===== src/rtl/prod_accum_pkg.sv =====
// Shared definitions for the product accumulator: state encoding and default widths.
package prod_accum_pkg;

  localparam int DEF_PROD_W = 8;
  localparam int DEF_ACC_W  = 16;
  localparam int DEF_CNT_W  = 4;

  typedef enum logic [1:0] {
    IDLE = 2'd0,
    ACC  = 2'd1,
    DONE = 2'd2
  } state_t;

endpackage


===== src/rtl/prod_accum_dp.sv =====
// Accumulator datapath: sum register, zero-extending adder with carry-out,
// sticky overflow flag and the remaining-products down-counter.
module prod_accum_dp #(
  parameter int PROD_W = 8,
  parameter int ACC_W  = 16,
  parameter int CNT_W  = 4
) (
  input  logic              clk,
  input  logic              clr,
  input  logic              load,
  input  logic              acc_en,
  input  logic [CNT_W-1:0]  len,
  input  logic [PROD_W-1:0] prod,
  output logic [ACC_W-1:0]  sum,
  output logic [CNT_W-1:0]  cnt,
  output logic              overflow
);

  localparam logic [CNT_W-1:0] CNT_ONE = CNT_W'(1);

  // One extra bit on the adder carries the wrap-out into the sticky flag.
  logic [ACC_W:0] add_res;
  assign add_res = {1'b0, sum} + {{(ACC_W + 1 - PROD_W){1'b0}}, prod};

  always_ff @(posedge clk) begin
    if (clr) begin
      sum      <= '0;
      cnt      <= '0;
      overflow <= 1'b0;
    end else if (load) begin
      sum      <= '0;
      cnt      <= len;
      overflow <= 1'b0;
    end else if (acc_en) begin
      sum      <= add_res[ACC_W-1:0];
      cnt      <= cnt - CNT_ONE;
      overflow <= overflow | add_res[ACC_W];
    end
  end

endmodule


===== src/rtl/prod_accum.sv =====
// Product accumulator top: run-control FSM, valid/ready decode and done/busy generation.
// Handshake: a product transfers on a rising edge where prod_valid && prod_ready;
// prod_ready depends on state only, and prod_valid may drop at any time.
module prod_accum
  import prod_accum_pkg::*;
#(
  parameter int PROD_W = DEF_PROD_W,
  parameter int ACC_W  = DEF_ACC_W,
  parameter int CNT_W  = DEF_CNT_W
) (
  input  logic              Clk,
  input  logic              Reset,
  input  logic              start,
  input  logic [CNT_W-1:0]  len,
  input  logic              prod_valid,
  input  logic [PROD_W-1:0] prod,
  output logic              prod_ready,
  output logic [ACC_W-1:0]  sum,
  output logic              done,
  output logic              busy,
  output logic              overflow,
  output logic [1:0]        dbg_state
);

  localparam logic [CNT_W-1:0] CNT_ONE = CNT_W'(1);

  state_t            state_q, state_d;
  logic              load, acc_en;
  logic [CNT_W-1:0]  cnt;

  always_ff @(posedge Clk) begin
    if (Reset) state_q <= IDLE;
    else       state_q <= state_d;
  end

  always_comb begin
    state_d = state_q;
    load    = 1'b0;
    acc_en  = 1'b0;
    case (state_q)
      IDLE: begin
        if (start) begin
          load    = 1'b1;
          state_d = (len != '0) ? ACC : DONE;
        end
      end
      ACC: begin
        if (prod_valid) begin
          acc_en = 1'b1;
          if (cnt == CNT_ONE) state_d = DONE;
        end
      end
      DONE:    state_d = IDLE;
      default: state_d = IDLE;
    endcase
  end

  assign prod_ready = (state_q == ACC);
  assign done       = (state_q == DONE);
  assign busy       = (state_q == ACC) || (state_q == DONE);
  assign dbg_state  = state_q;

  // Reset drives the datapath clear so it outranks load and accumulate.
  prod_accum_dp #(
    .PROD_W (PROD_W),
    .ACC_W  (ACC_W),
    .CNT_W  (CNT_W)
  ) u_dp (
    .clk      (Clk),
    .clr      (Reset),
    .load     (load),
    .acc_en   (acc_en),
    .len      (len),
    .prod     (prod),
    .sum      (sum),
    .cnt      (cnt),
    .overflow (overflow)
  );

endmodule


===== config.mk =====
export PLATFORM = ihp-sg13g2
export DESIGN_NAME = prod_accum
export DESIGN_NICKNAME = d
export VERILOG_FILES = /design/src/rtl/prod_accum_pkg.sv /design/src/rtl/prod_accum_dp.sv /design/src/rtl/prod_accum.sv
export SDC_FILE = /design/constraint.sdc
export NUM_CORES = 1
export LEC_CHECK = 0
export BUFFER_PORTS_ARGS = -buffer_cell sg13g2_buf_2
export CORE_MARGIN = 20
export CORE_UTILIZATION = 40
export DETAILED_ROUTE_END_ITERATION = 12
export SLEW_MARGIN = 15
export SYNTH_ARGS = -nofsm -noshare
export SYNTH_HDL_FRONTEND = slang
export SYNTH_HIERARCHICAL = 1
export SYNTH_SLANG_ARGS = --single-unit

===== constraint.sdc =====
create_clock -name Clk -period 3.4 [get_ports Clk]
set_clock_uncertainty 0.15 [all_clocks]
set_input_delay 0.17 -clock Clk [delete_from_list [all_inputs] [get_ports Clk]]
set_output_delay 0.17 -clock Clk [all_outputs]
set_load 0.02 [all_outputs]

# [Word-level counts from Yosys, hierarchy flattened]
# Cells that the tools add are included.
# Widths: inputs -> output; s select.
[classes] add_sub_neg=2 eq_ne=6 mux=11 n_bitwise=1 n_reduce_logical=6
[op_table] cell="$add 16x8->17" n=1
[op_table] cell="$mux 2" n=4
[op_table] cell="$mux 4" n=2
[op_table] cell="$eq 4x1->1 const B" n=1
[op_table] cell="$mux 1" n=4
[op_table] cell="$ne 2x2->1 const B" n=2
[op_table] cell="$pmux 2 s2" n=1
[op_table] cell="$reduce_bool 4->1" n=1
[op_table] cell="$sub 4x1->4 const B" n=1
[op_table] cell="$reduce_and 3->1" n=1
[op_table] cell="$eq 2x1->1 const B" n=1
[op_table] cell="$eq 2x2->1 const B" n=1
[op_table] cell="$logic_not 2->1" n=1
[op_table] cell="$ne 2x1->1 const B" n=1
[op_table] cell="$reduce_bool 2->1" n=1
[op_table] cell="$reduce_or 2->1" n=1
[op_table] cell="$logic_or 1x1->1" n=1
[op_table] cell="$or 1x1->1" n=1
[totals] ff_bits=23 output_inout_bits=22 elab_cells=30

# [Longest topological paths before layout]
# Gate-level depths: netlist of run 1.
[logic_depth] ltp_word=4 depth_mapped=8 ltp_nobuf=8

# [By module]
# The synthesis of run 1 kept the hierarchy.
[by_module_without_submodules] mod="prod_accum_dp" instances=1 cells_each=159 area_per_inst_um2=2418.5
[by_module_without_submodules] mod="prod_accum" instances=1 cells_each=21 area_per_inst_um2=301.2

# [Worst setup path before layout of run 1]
# OpenSTA, ideal clock, no wires.
[synth_timing] path_kind="register to register" start="register u_dp.sum[0]" end="register u_dp.sum[13]" arrival_ns=1.338 required_time_ns=3.124 slack_ns=1.786 stages_incl_launch_ff=9 n_path_buf=1 cell_sequence="dfrbpq_1 -> a22oi_1 -> o21ai_1 -> a21o_1 -> nand4_1 -> and4_2 -> buf_2 -> or3_1 -> a21oi_1"
[synth_between] elab_chain_len=1
[synth_rtl] item="start, declared" line="prod_accum_dp.sv:14" text="output logic [ACC_W-1:0] sum,"
[synth_rtl] item="start signal, assigned" line="prod_accum_dp.sv:35" text="sum <= add_res[ACC_W-1:0];"
[synth_rtl] item="$add 16x8->17" line="prod_accum_dp.sv:23" text="assign add_res = {1'b0, sum} + {{(ACC_W + 1 - PROD_W){1'b0}}, prod};"
# Every way passes these cells.
# A chain may end at the register's enable or synchronous reset.

# [Worst setup path after layout of run 1]
[layout_timing] start="register u_dp.sum[0]" end="register u_dp.sum[11]"
# The elaborated chain is that of the path after synthesis.

==> results by group, run 1 <==
Clock tree
  • CTS sink count: 23
  • Clock buffer depth: 2
  • Post-CTS setup buffers: 0
  • CTS tree: done
  • Num CTS Buffers: 5
  • Worst skew pair latency: around 0.19 ns
  • H-tree levels: 2
  • Root Driver: buf_4
  • Worst-path clk slew: 0.04 ns

Timing
  • Hold Fails Final Rpt: 0
  • Max Slew Vio Count: 0
  • Final setup fails: 0
  • Period utilization: 0.5100
  • Worst Tran Pin Value: approximately 0.33 ns
  • Max-slew headroom: 0.8704
  • Max-fanout violation count: 0
  • Unrepaired setup endpoints after global routing: no
  • Highest Clock Rate: between 0.5 and 0.6 GHz
  • Setup_tns: 0 ns
  • Final setup margin: 1.666 ns
  • Tmin final: ~1.7 ns

Final layout
  • Area delta synth->final: 21.61%
  • Ant diodes: 0
  • Share of post-route cells with drive strength above 1: 0.2033
  • Final instance area: 3308 um^2
  • Fin nets: approximately 260
  • Post-layout util: 0.5077

Hold path
  • Worst Hold Launch: len[2]
  • Hold path cells: 3
  • Hold WC Path Type: in2reg
  • Hold EP: u_dp/cnt[2]

Yosys
  • Xor/xnor cell area share of the yosys netlist: 0.05337
  • Avg Inst Size Synth: about 15 um^2
  • Mux contribution to synthesized area: 0.05337
  • Mapped cell area: between 2000 and 3000 um^2
  • Commonest cells in the netlist: nor2_1 (25), dfrbpq_1 (23), a21oi_1 (14)
  • Yosys Warn Count: 4
  • Leading area contributor after synthesis: dfrbpq_1
  • Seq/Total Area, Yosys: 0.4143
  • Largest family of logic cells by synthesized area: simple AND/OR/NAND/NOR gates
  • Area share of and/or/nand/nor cells after synthesis: 0.3242
  • Yosys reg bits: 23
  • Count leader, synth: nor2_1
  • Cells after Synth: 180
  • Share of the synthesized area in the top cell type: 0.4143
  • Synth Flop Type: dfrbpq_1
  • Synth area leaders: dfrbpq_1 (41%), nor2_1 (6.7%), mux2_1 (5.3%)
  • Distinct cell type count after synthesis: 33
  • Compound-Gate Fraction of Synth Area: 0.1274

Place
  • Cell area after placement: around 3200 um^2
  • Port-buffer cells: 37
  • Worst slack, placed: ~1.7 ns
  • Placer congestion estimate: about 0.52
  • Detailed Place HPWL: ~3900 um

Worst setup path
  • Slowest-stage cell, CP: o21ai_1
  • Critical path class: reg2reg
  • Max FO, Critical Path: 7
  • Worst R2R Start: u_dp/sum[0]
  • Most common cell on crit path: nand4_1
  • Crit end category: flop
  • Cells along the critical path: a22oi_1 > o21ai_1 > a21o_1 > nand4_1 > nand4_1 > nand4_1 > mux2_1
  • Crit path DAT: between 1.5 and 2 ns
  • FF-to-FF End: u_dp/sum[11]
  • Reg2reg path depth: 7
  • Reg2reg setup slack: roughly 1.7 ns
  • Worst setup SP type: flop
  • CP peak stage delay: 0.27 ns
  • Crit path required time: roughly 3.3 ns

GRT
  • Vias in the first global route: 1358
  • GRT overflow: 0
  • First-pass GRT wire length: roughly 8000 um
  • Largest net degree at the start of global routing: 9
  • Tot GR Track Use: 0.04518
  • Initial antenna violation count: 0

Die
  • Die Wd: about 120 um
  • Initial core utilization: 0.4174
  • Die height: about 120 um
  • Core footprint: between 6000 and 7000 um^2
  • I/O pin cnt: 38
  • Row cnt: 21
  • DIE AREA: 15000 um^2
  • N_taps: 0

Route
  • Vias per inst: between 5 and 6
  • Vias: about 1300
  • DRC errors left: 0
  • Final wirelength: 4857 um
  • 1st-iter DRT viols: 62
  • Antenna Violating Nets Remaining: 0
  • First-pass DRT Iterations: 4
  • Drt wl/cell: slightly below 20 um

Run
  • Maxcap violations: 0

Status
  • Status: finished clean

Pwr
  • Peak supply drop: between 0.001 and 0.0015 V
  • Power per Cell Area: 174.3 nW/um^2
  • Leak: 211.4 nW
==> registers in the layout (all words and copies together) (netlist names) <==
register / cells
dbg_state: 2
u_dp/cnt: 4
u_dp/overflow: 1
u_dp/sum: 16
==> per-layer routing <==
layer   wire [um]  vias up  GRT usage
Metal5          5        -          0
Metal1          -      750          -
Metal3       2084       14    0.06994
Metal4         62        2          0
Metal2       2704      570     0.1168
==> worst max-delay path by stage <==
stage                           start      endpoint  slack (ns)  cells past startpoint
final                     u_dp/sum[0]  u_dp/sum[11]        1.67                      7
after global routing      u_dp/sum[0]  u_dp/sum[15]        1.56                      7
after CTS                 u_dp/sum[0]  u_dp/sum[11]        1.68                      7
after detailed placement      prod[0]  u_dp/sum[15]        1.69                      8
after global placement        prod[0]  u_dp/sum[15]        1.72                      8
after floorplan           u_dp/sum[0]  u_dp/sum[13]        1.79                      8
==> cells by family (layout without fill, tap and decap cells) <==
family | Yosys count | after routing
simple gates | 95 | 95
compound gates | 33 | 33
flops | 23 | 23
xor+xnor | 10 | 10
buf+inv | 9 | 54
mux | 8 | 8
other cells | 2 | 23
==> worst max-delay path: cells and delay by family, from the launching register on <==
| family | cells | cell delay, ns |
|---|---|---|
| flip-flops | 1 | 0.22 |
| multiplexers | 1 | 0.15 |
| AO/OA/AOI/OAI | 3 | 0.58 |
| AND/OR/NAND/NOR | 3 | 0.51 |
==> repair_timing <==
| item | CTS | global route |
|---|---|---|
| hold buffers | 1 | 0 |
| hold endpoints to repair | 1 | 0 |
| resized for setup | 0 | 0 |
==> layout make-up <==
class	count	area, um^2
Tie cell	23	166.9
Clock inverter	1	5.443
Inverter	4	21.77
Timing Repair Buffer	44	395.5
Fill cell	399	3208
Sequential cell	23	1127
Clock buffer	5	72.58
Multi-Input combinational cell	146	1519
==> layout by cell type, fill, tap and decap left out, types with 2 or more instances in the layout <==
master	count
xor2_1	9
a22oi_1	2
a21o_1	9
nand2_1	12
nor2_1	25
o21ai_1	6
or2_1	3
or4_1	2
nand3b_1	3
mux2_1	8
nand3_1	8
nand4_1	7
or3_1	2
buf_4	5
dfrbpq_1	23
or2_2	2
inv_1	5
tiehi	23
and3_1	2
a21oi_1	14
nor2b_2	2
buf_1	6
nor3_1	2
buf_2	37
and2_1	10
nor2b_1	3
nand2b_1	8
==> report_power, final <==
part	switching, mW	internal, mW	total [mW]
Sequential	0.00673	0.378	0.384
Combinational	0.0430	0.0339	0.0769
Clock	0.0600	0.0552	0.115
==> through the flow <==
stage / cells / power, mW / hold slack (ns)
floorplan: 201 / 0.4394 / 0.07585
global placement: 239 / 0.4645 / 0.1514
detailed placement: 239 / 0.4651 / 0.1547
CTS: 246 / 0.5798 / 0.01591
global route: 246 / 0.5981 / 0.02493
finish: 246 / 0.5765 / 0.02331
Note: power is estimated with default switching activity, not from simulation.
==> run 2: changes to the inputs <==
Clock period 3.4 ns to 1.6 ns, I/O delays scaled along.
==> results by group, run 2 (synthesis results as in run 1) <==
Worst setup path
  • Worst setup SP type: flop
  • Crit path DAT: 1.47 ns (-0.19 ns)
  • Max FO, Critical Path: 6 (-1)
  • Crit path required time: 1.52 ns (-1.80 ns)
  • Crit end category: flop
  • Critical path class: reg2reg

Clock tree
  • Worst-path clk slew: 0.04 ns (about the same)
  • Num CTS Buffers: 5 (unchanged)
  • Root Driver: buf_4
  • H-tree levels: 2 (unchanged)
  • Worst skew pair latency: 0.19 ns (about the same)
  • CTS sink count: 23 (unchanged)
  • Clock buffer depth: 2 (unchanged)
  • CTS tree: done

Die
  • Core footprint: 6516 um^2 (unchanged)
  • I/O pin cnt: 38 (unchanged)
  • Die Wd: 122.5 um (unchanged)
  • Die height: 122.5 um (unchanged)
  • Row cnt: 21 (unchanged)
  • DIE AREA: 15000 um^2 (unchanged)
  • Initial core utilization: 0.4174 (unchanged)
  • N_taps: 0 (unchanged)

Final layout
  • Fillers: 407 (+2.0%)
  • Area delta synth->final: 29.22%
  • Multi-input logic area: 1519 um^2 (unchanged)
  • FF/Latch Area: 1132 um^2 (+0.48%)
  • Commonest non-fill, non-tap cells in the layout: buf_2 (39), nor2_1 (25), tiehi (23)
  • Reg with most FFs: u_dp/sum
  • Post-layout util: 0.5394 (+0.03175)
  • Share of post-route cells with drive strength above 1: 0.2105 (+0.007274)
  • Commonest non-fill, non-tap cell in the layout: buf_2
  • Fin nets: 281 (+6.8%)
  • Ant diodes: 0 (unchanged)
  • Largest register FFs: 16 (unchanged)

Pwr
  • Power per Cell Area: 358.5 nW/um^2 (+110%)
  • Leak: 197.9 nW (-6.4%)
  • Total power: 1.260 mW (+120%)
  • Peak supply drop: 0.002895 V (+120%)

Route
  • Vias: 1409 (+5.5%)
  • Vias per inst: 5.297 (-2.5%)
  • Antenna Violating Nets Remaining: 0 (unchanged)
  • Drt wl/cell: 19.23 um (-2.6%)
  • Metal2 WL: 2928 um (+8.3%)
  • DRC errors left: 0 (unchanged)
  • Routed wl Metal3: 2166 um (+3.9%)
  • Final wirelength: 5116 um (+5.3%)
  • Wire length on Metal4: 21 um (-66%)
  • First-pass DRT Iterations: 4 (unchanged)
  • 1st-iter DRT viols: 49 (-21%)

Hold path
  • Hold WC Path Type: in2reg

Timing
  • Hold Fails Final Rpt: 0 (unchanged)
  • Max-slew headroom: 0.9236 (+0.05322)
  • Unrepaired setup endpoints after global routing: yes
  • Period utilization: 0.9700 (+0.4599)
  • Max-fanout violation count: 0 (unchanged)
  • Worst Tran Pin Value: 0.1916 ns (-0.1335 ns)
  • Setup_tns: 0 ns (unchanged)
  • Tmin final: 1.552 ns (-0.1822 ns)
  • Highest Clock Rate: 0.6443 GHz (+12%)
  • Final setup fails: 0 (unchanged)
  • Max Slew Vio Count: 0 (unchanged)

GRT
  • Tot GR Track Use: 0.04864 (+0.003465)
  • First-pass GRT wire length: 8582 um (+9.4%)
  • Vias in the first global route: 1465 (+7.9%)
  • Initial antenna violation count: 0 (unchanged)
  • GRT overflow: 0 (unchanged)
  • Largest net degree at the start of global routing: 9 (unchanged)

Place
  • Detailed Place HPWL: 4030 um (+2.7%)
  • Placer congestion estimate: 0.5318 (+3.2%)
  • Port-buffer cells: 37 (unchanged)

Run
  • Maxcap violations: 0 (unchanged)

Status
  • Status: finished clean
[run 2: cell count changes in the layout (fill, tap and decap cells not counted)]
cell / change
buf_1: +12
dlygate4sd3_1: +5
dfrbpq_1: -3
dfrbpq_2: +3
buf_2: +2
buf_4: +1
[run 2: per-layer routing]
metal	track usage	up-vias	share of wire
Metal5	0	-	0
Metal4	0	0	0.0041
Metal3	0.07503	8	0.42
Metal2	0.1261	614	0.57
Metal1	-	787	-
[run 2: power by group]
| part | internal (mW) | switching, mW |
|---|---|---|
| Combinational | 0.0844 | 0.0950 |
| Clock | 0.131 | 0.133 |
| Sequential | 0.803 | 0.0135 |
[run 2: cell type report]
type / count / share of cell area
multi-input combinational: 146 / 0.4321
sequential: 23 / 0.3221
timing repair buffer: 62 / 0.1657
tie: 23 / 0.04750
clock buffer: 7 / 0.02478
inverter: 4 / 0.006195
clock inverter: 1 / 0.001549
[run 2: final timing paths]
kind	startpoint	endpoint	slack, ns	cells after the start
worst max-delay path	u_dp/sum[0]	u_dp/sum[11]	0.05	8
worst min-delay path	prod_valid	dbg_state[1]	0.007	4
worst max register to register	u_dp/sum[0]	u_dp/sum[11]	0.05	8
worst min register to register	u_dp/overflow	u_dp/overflow	0.17	1
[run 2: stage by stage]
step | setup WS [ns] | hold WS (ns) | instances | area (um^2)
2_1_floorplan | 0.03409 | -0.01415 | 201 | 2876
3_3_place_gp | 0.07470 | 0.1276 | 244 | 3257
3_5_place_dp | 0.04553 | 0.1309 | 244 | 3257
4_1_cts | 0.02655 | 0.002008 | 258 | 3447
5_1_grt | -0.01701 | 0.02126 | 266 | 3514
6_report | 0.04803 | 0.007248 | 266 | 3514
[run 2: repair_timing]
action | in CTS | in global routing
hold buffers | 6 | 0
endpoints found under the hold margin | 7 | 0
setup endpoints to repair | 0 | 10
gates resized for setup | 0 | 1
setup buffers | 0 | 8
[run 2: worst max-delay path, stage by stage, from the launching register on]
cell	delay [ns]
dfrbpq_2	0.20
a22oi_1	0.09
o21ai_1	0.14
a21o_1	0.17
nand4_1	0.19
nand4_1	0.08
buf_4	0.11
nand4_1	0.14
mux2_1	0.16
==> run 3: changes to the inputs <==
Clock period 1.6 ns to 1.5 ns, I/O delays scaled along.
==> results by group, run 3 (synthesis results as in run 1) <==
Timing
  • Hold slack: 0.01473 ns (+0.007485 ns)
  • Period utilization: 0.9775 (+0.007527)
  • Unrepaired setup endpoints after global routing: yes
  • Max Slew Vio Count: 0 (unchanged)
  • Worst Tran Pin Value: 0.2735 ns (+0.08194 ns)
  • Highest Clock Rate: 0.6820 GHz (+5.8%)
  • Final setup margin: 0.03374 ns (-0.01429 ns)
  • Final setup fails: 0 (unchanged)
  • Max-fanout violation count: 0 (unchanged)
  • Hold Fails Final Rpt: 0 (unchanged)
  • Max-slew headroom: 0.8909 (-0.03268)
  • Tmin final: 1.466 ns (-0.08571 ns)

Clock tree
  • Clock buffer depth: 2 (unchanged)
  • Worst-path clk slew: 0.04 ns (about the same)
  • Worst skew pair latency: 0.19 ns (about the same)
  • Num CTS Buffers: 5 (unchanged)
  • H-tree levels: 2 (unchanged)
  • CTS tree: done
  • Root Driver: buf_4
  • CTS sink count: 23 (unchanged)

GRT
  • Vias in the first global route: 1464 (-0.068%)
  • Initial antenna violation count: 0 (unchanged)
  • First-pass GRT wire length: 8676 um (+1.1%)
  • Largest net degree at the start of global routing: 9 (unchanged)
  • GRT overflow: 0 (unchanged)
  • Tot GR Track Use: 0.05024 (+0.001599)

Worst setup path
  • Reg2reg path depth: 7 (-1)
  • Crit path required time: 1.42 ns (-0.10 ns)
  • Crit end category: flop
  • Max FO, Critical Path: 6 (unchanged)
  • Crit path DAT: 1.39 ns (-0.08 ns)
  • FF-to-FF End: u_dp/sum[15]
  • Reg2reg setup slack: 0.03 ns (about the same)
  • Worst R2R Start: u_dp/sum[0]
  • CP Launch Point: u_dp/sum[0]
  • Critical path class: reg2reg
  • Worst setup SP type: flop
  • Critical Path End: u_dp/sum[15]

Run
  • Maxcap violations: 0 (unchanged)

Die
  • DIE AREA: 15000 um^2 (unchanged)
  • Initial core utilization: 0.4174 (unchanged)
  • Core footprint: 6516 um^2 (unchanged)
  • Die Wd: 122.5 um (unchanged)
  • Die height: 122.5 um (unchanged)
  • N_taps: 0 (unchanged)
  • I/O pin cnt: 38 (unchanged)
  • Row cnt: 21 (unchanged)

Route
  • First-pass DRT Iterations: 4 (unchanged)
  • Antenna Violating Nets Remaining: 0 (unchanged)
  • 1st-iter DRT viols: 87 (+78%)
  • Vias per inst: 5.387 (+1.7%)
  • Wire length on Metal4: 139 um (+560%)
  • Final wirelength: 5284 um (+3.3%)
  • Vias: 1449 (+2.8%)
  • DRC errors left: 0 (unchanged)
  • Routed wl Metal3: 2213 um (+2.2%)
  • Metal2 WL: 2931 um (+0.10%)
  • Drt wl/cell: 19.64 um (+2.1%)

Pwr
  • Total power: 1.343 mW (+6.6%)
  • Power per Cell Area: 378.1 nW/um^2 (+5.5%)
  • Leak: 202.8 nW (+2.5%)
  • Switch share: 0.1902 (-0.001255)
  • Comb pwr share: 0.147 (+0.005)
  • Peak supply drop: 0.003376 V (+17%)
  • NetSw: 255.4 uW (+5.9%)
  • Clock power share: 0.206 (-0.004)
  • Sequential Power Share: 0.647 (about the same)
  • Internal power: 1.087 mW (+6.8%)

Place
  • Placer congestion estimate: 0.5124 (-3.6%)
  • Port-buffer cells: 37 (unchanged)
  • Detailed Place HPWL: 4177 um (+3.7%)
  • Worst slack, placed: 0.01126 ns (-0.03426 ns)

Final layout
  • Ant diodes: 0 (unchanged)
  • Share of post-route cells with drive strength above 1: 0.2119 (+0.001370)
  • Commonest non-fill, non-tap cell in the layout: buf_2
  • Area delta synth->final: 30.62%
  • Reg with most FFs: u_dp/sum
  • Largest register FFs: 16 (unchanged)
  • Commonest non-fill, non-tap cells in the layout: buf_2 (38), nor2_1 (24), tiehi (23)
  • Fin nets: 284 (+1.1%)

Hold path
  • Hold WC Path Type: in2reg

Status
  • Status: finished clean
## run 3: cell types whose count changed in the layout (fill, tap and decap cells not counted)
cell           change
a21oi_1            -1
a21oi_2            +1
buf_1              +4
buf_2              -1
buf_4              -1
dlygate4sd3_1      +1
nor2_1             -1
nor2_2             +1
nor3_1             -1
nor3_2             +1
## run 3: worst min-delay path by stage
stage / start / to / slack, ns / cells after the start
floorplan: Reset / u_dp/cnt[0] / -0.02 / 1
global placement: len[2] / u_dp/cnt[2] / 0.12 / 3
detailed placement: len[2] / u_dp/cnt[2] / 0.12 / 3
CTS: Reset / u_dp/cnt[1] / 0.01 / 3
global route: Reset / u_dp/overflow / 0.009 / 3
finish: Reset / u_dp/overflow / 0.01 / 3
## run 3: layout make-up
class / count / area (um^2)
fillers: 374 / 2963
clock buffers: 7 / 87.09
flip-flops and latches: 23 / 1132
inverters: 4 / 21.77
clock inverters: 1 / 5.443
repair buffers: 65 / 604.2
tie cells: 23 / 166.9
multi-input cells: 146 / 1535
## run 3: per-layer routing
layer | part of all wire | vias up | global-route usage
Metal5 | 0 | - | 0
Metal4 | 0.026 | 0 | 0
Metal3 | 0.42 | 20 | 0.07434
Metal2 | 0.55 | 635 | 0.1345
Metal1 | - | 794 | -
## run 3: power by group through the flow
stage / logic, mW / clock network (mW) / registers, mW
floorplan: 0.114 / 0 / 0.885
global placement: 0.182 / 0 / 0.880
detailed placement: 0.183 / 0 / 0.880
CTS: 0.194 / 0.287 / 0.869
global route: 0.221 / 0.312 / 0.870
finish: 0.198 / 0.276 / 0.869
## run 3: repair_timing
item                                   4_1_cts  5_1_grt
pin swaps                                    1       15
setup buffers                                0        5
endpoints found under the hold margin        7        0
setup endpoints to repair                    1       12
gates resized for setup                      0        4
hold buffers                                 7        0
## run 3: stage by stage
stage	utilization	cells	instance area, um^2	TNS, ns
after global routing	0.5453	269	3553	-0.7416
after floorplan	-	201	2890	-0.1484
after detailed placement	0.5052	249	3291	0
after global placement	0.5052	249	3291	0
final	0.5453	269	3553	0
after CTS	0.5369	264	3498	0
## run 3: critical path, stage by stage, from the launching register on
cell and delay (ns):
dfrbpq_2 0.19, a22oi_1 0.08, o21ai_1 0.14, a21o_1 0.16
nand4_1 0.16, nand4_1 0.16, nand4_1 0.15, mux2_1 0.16
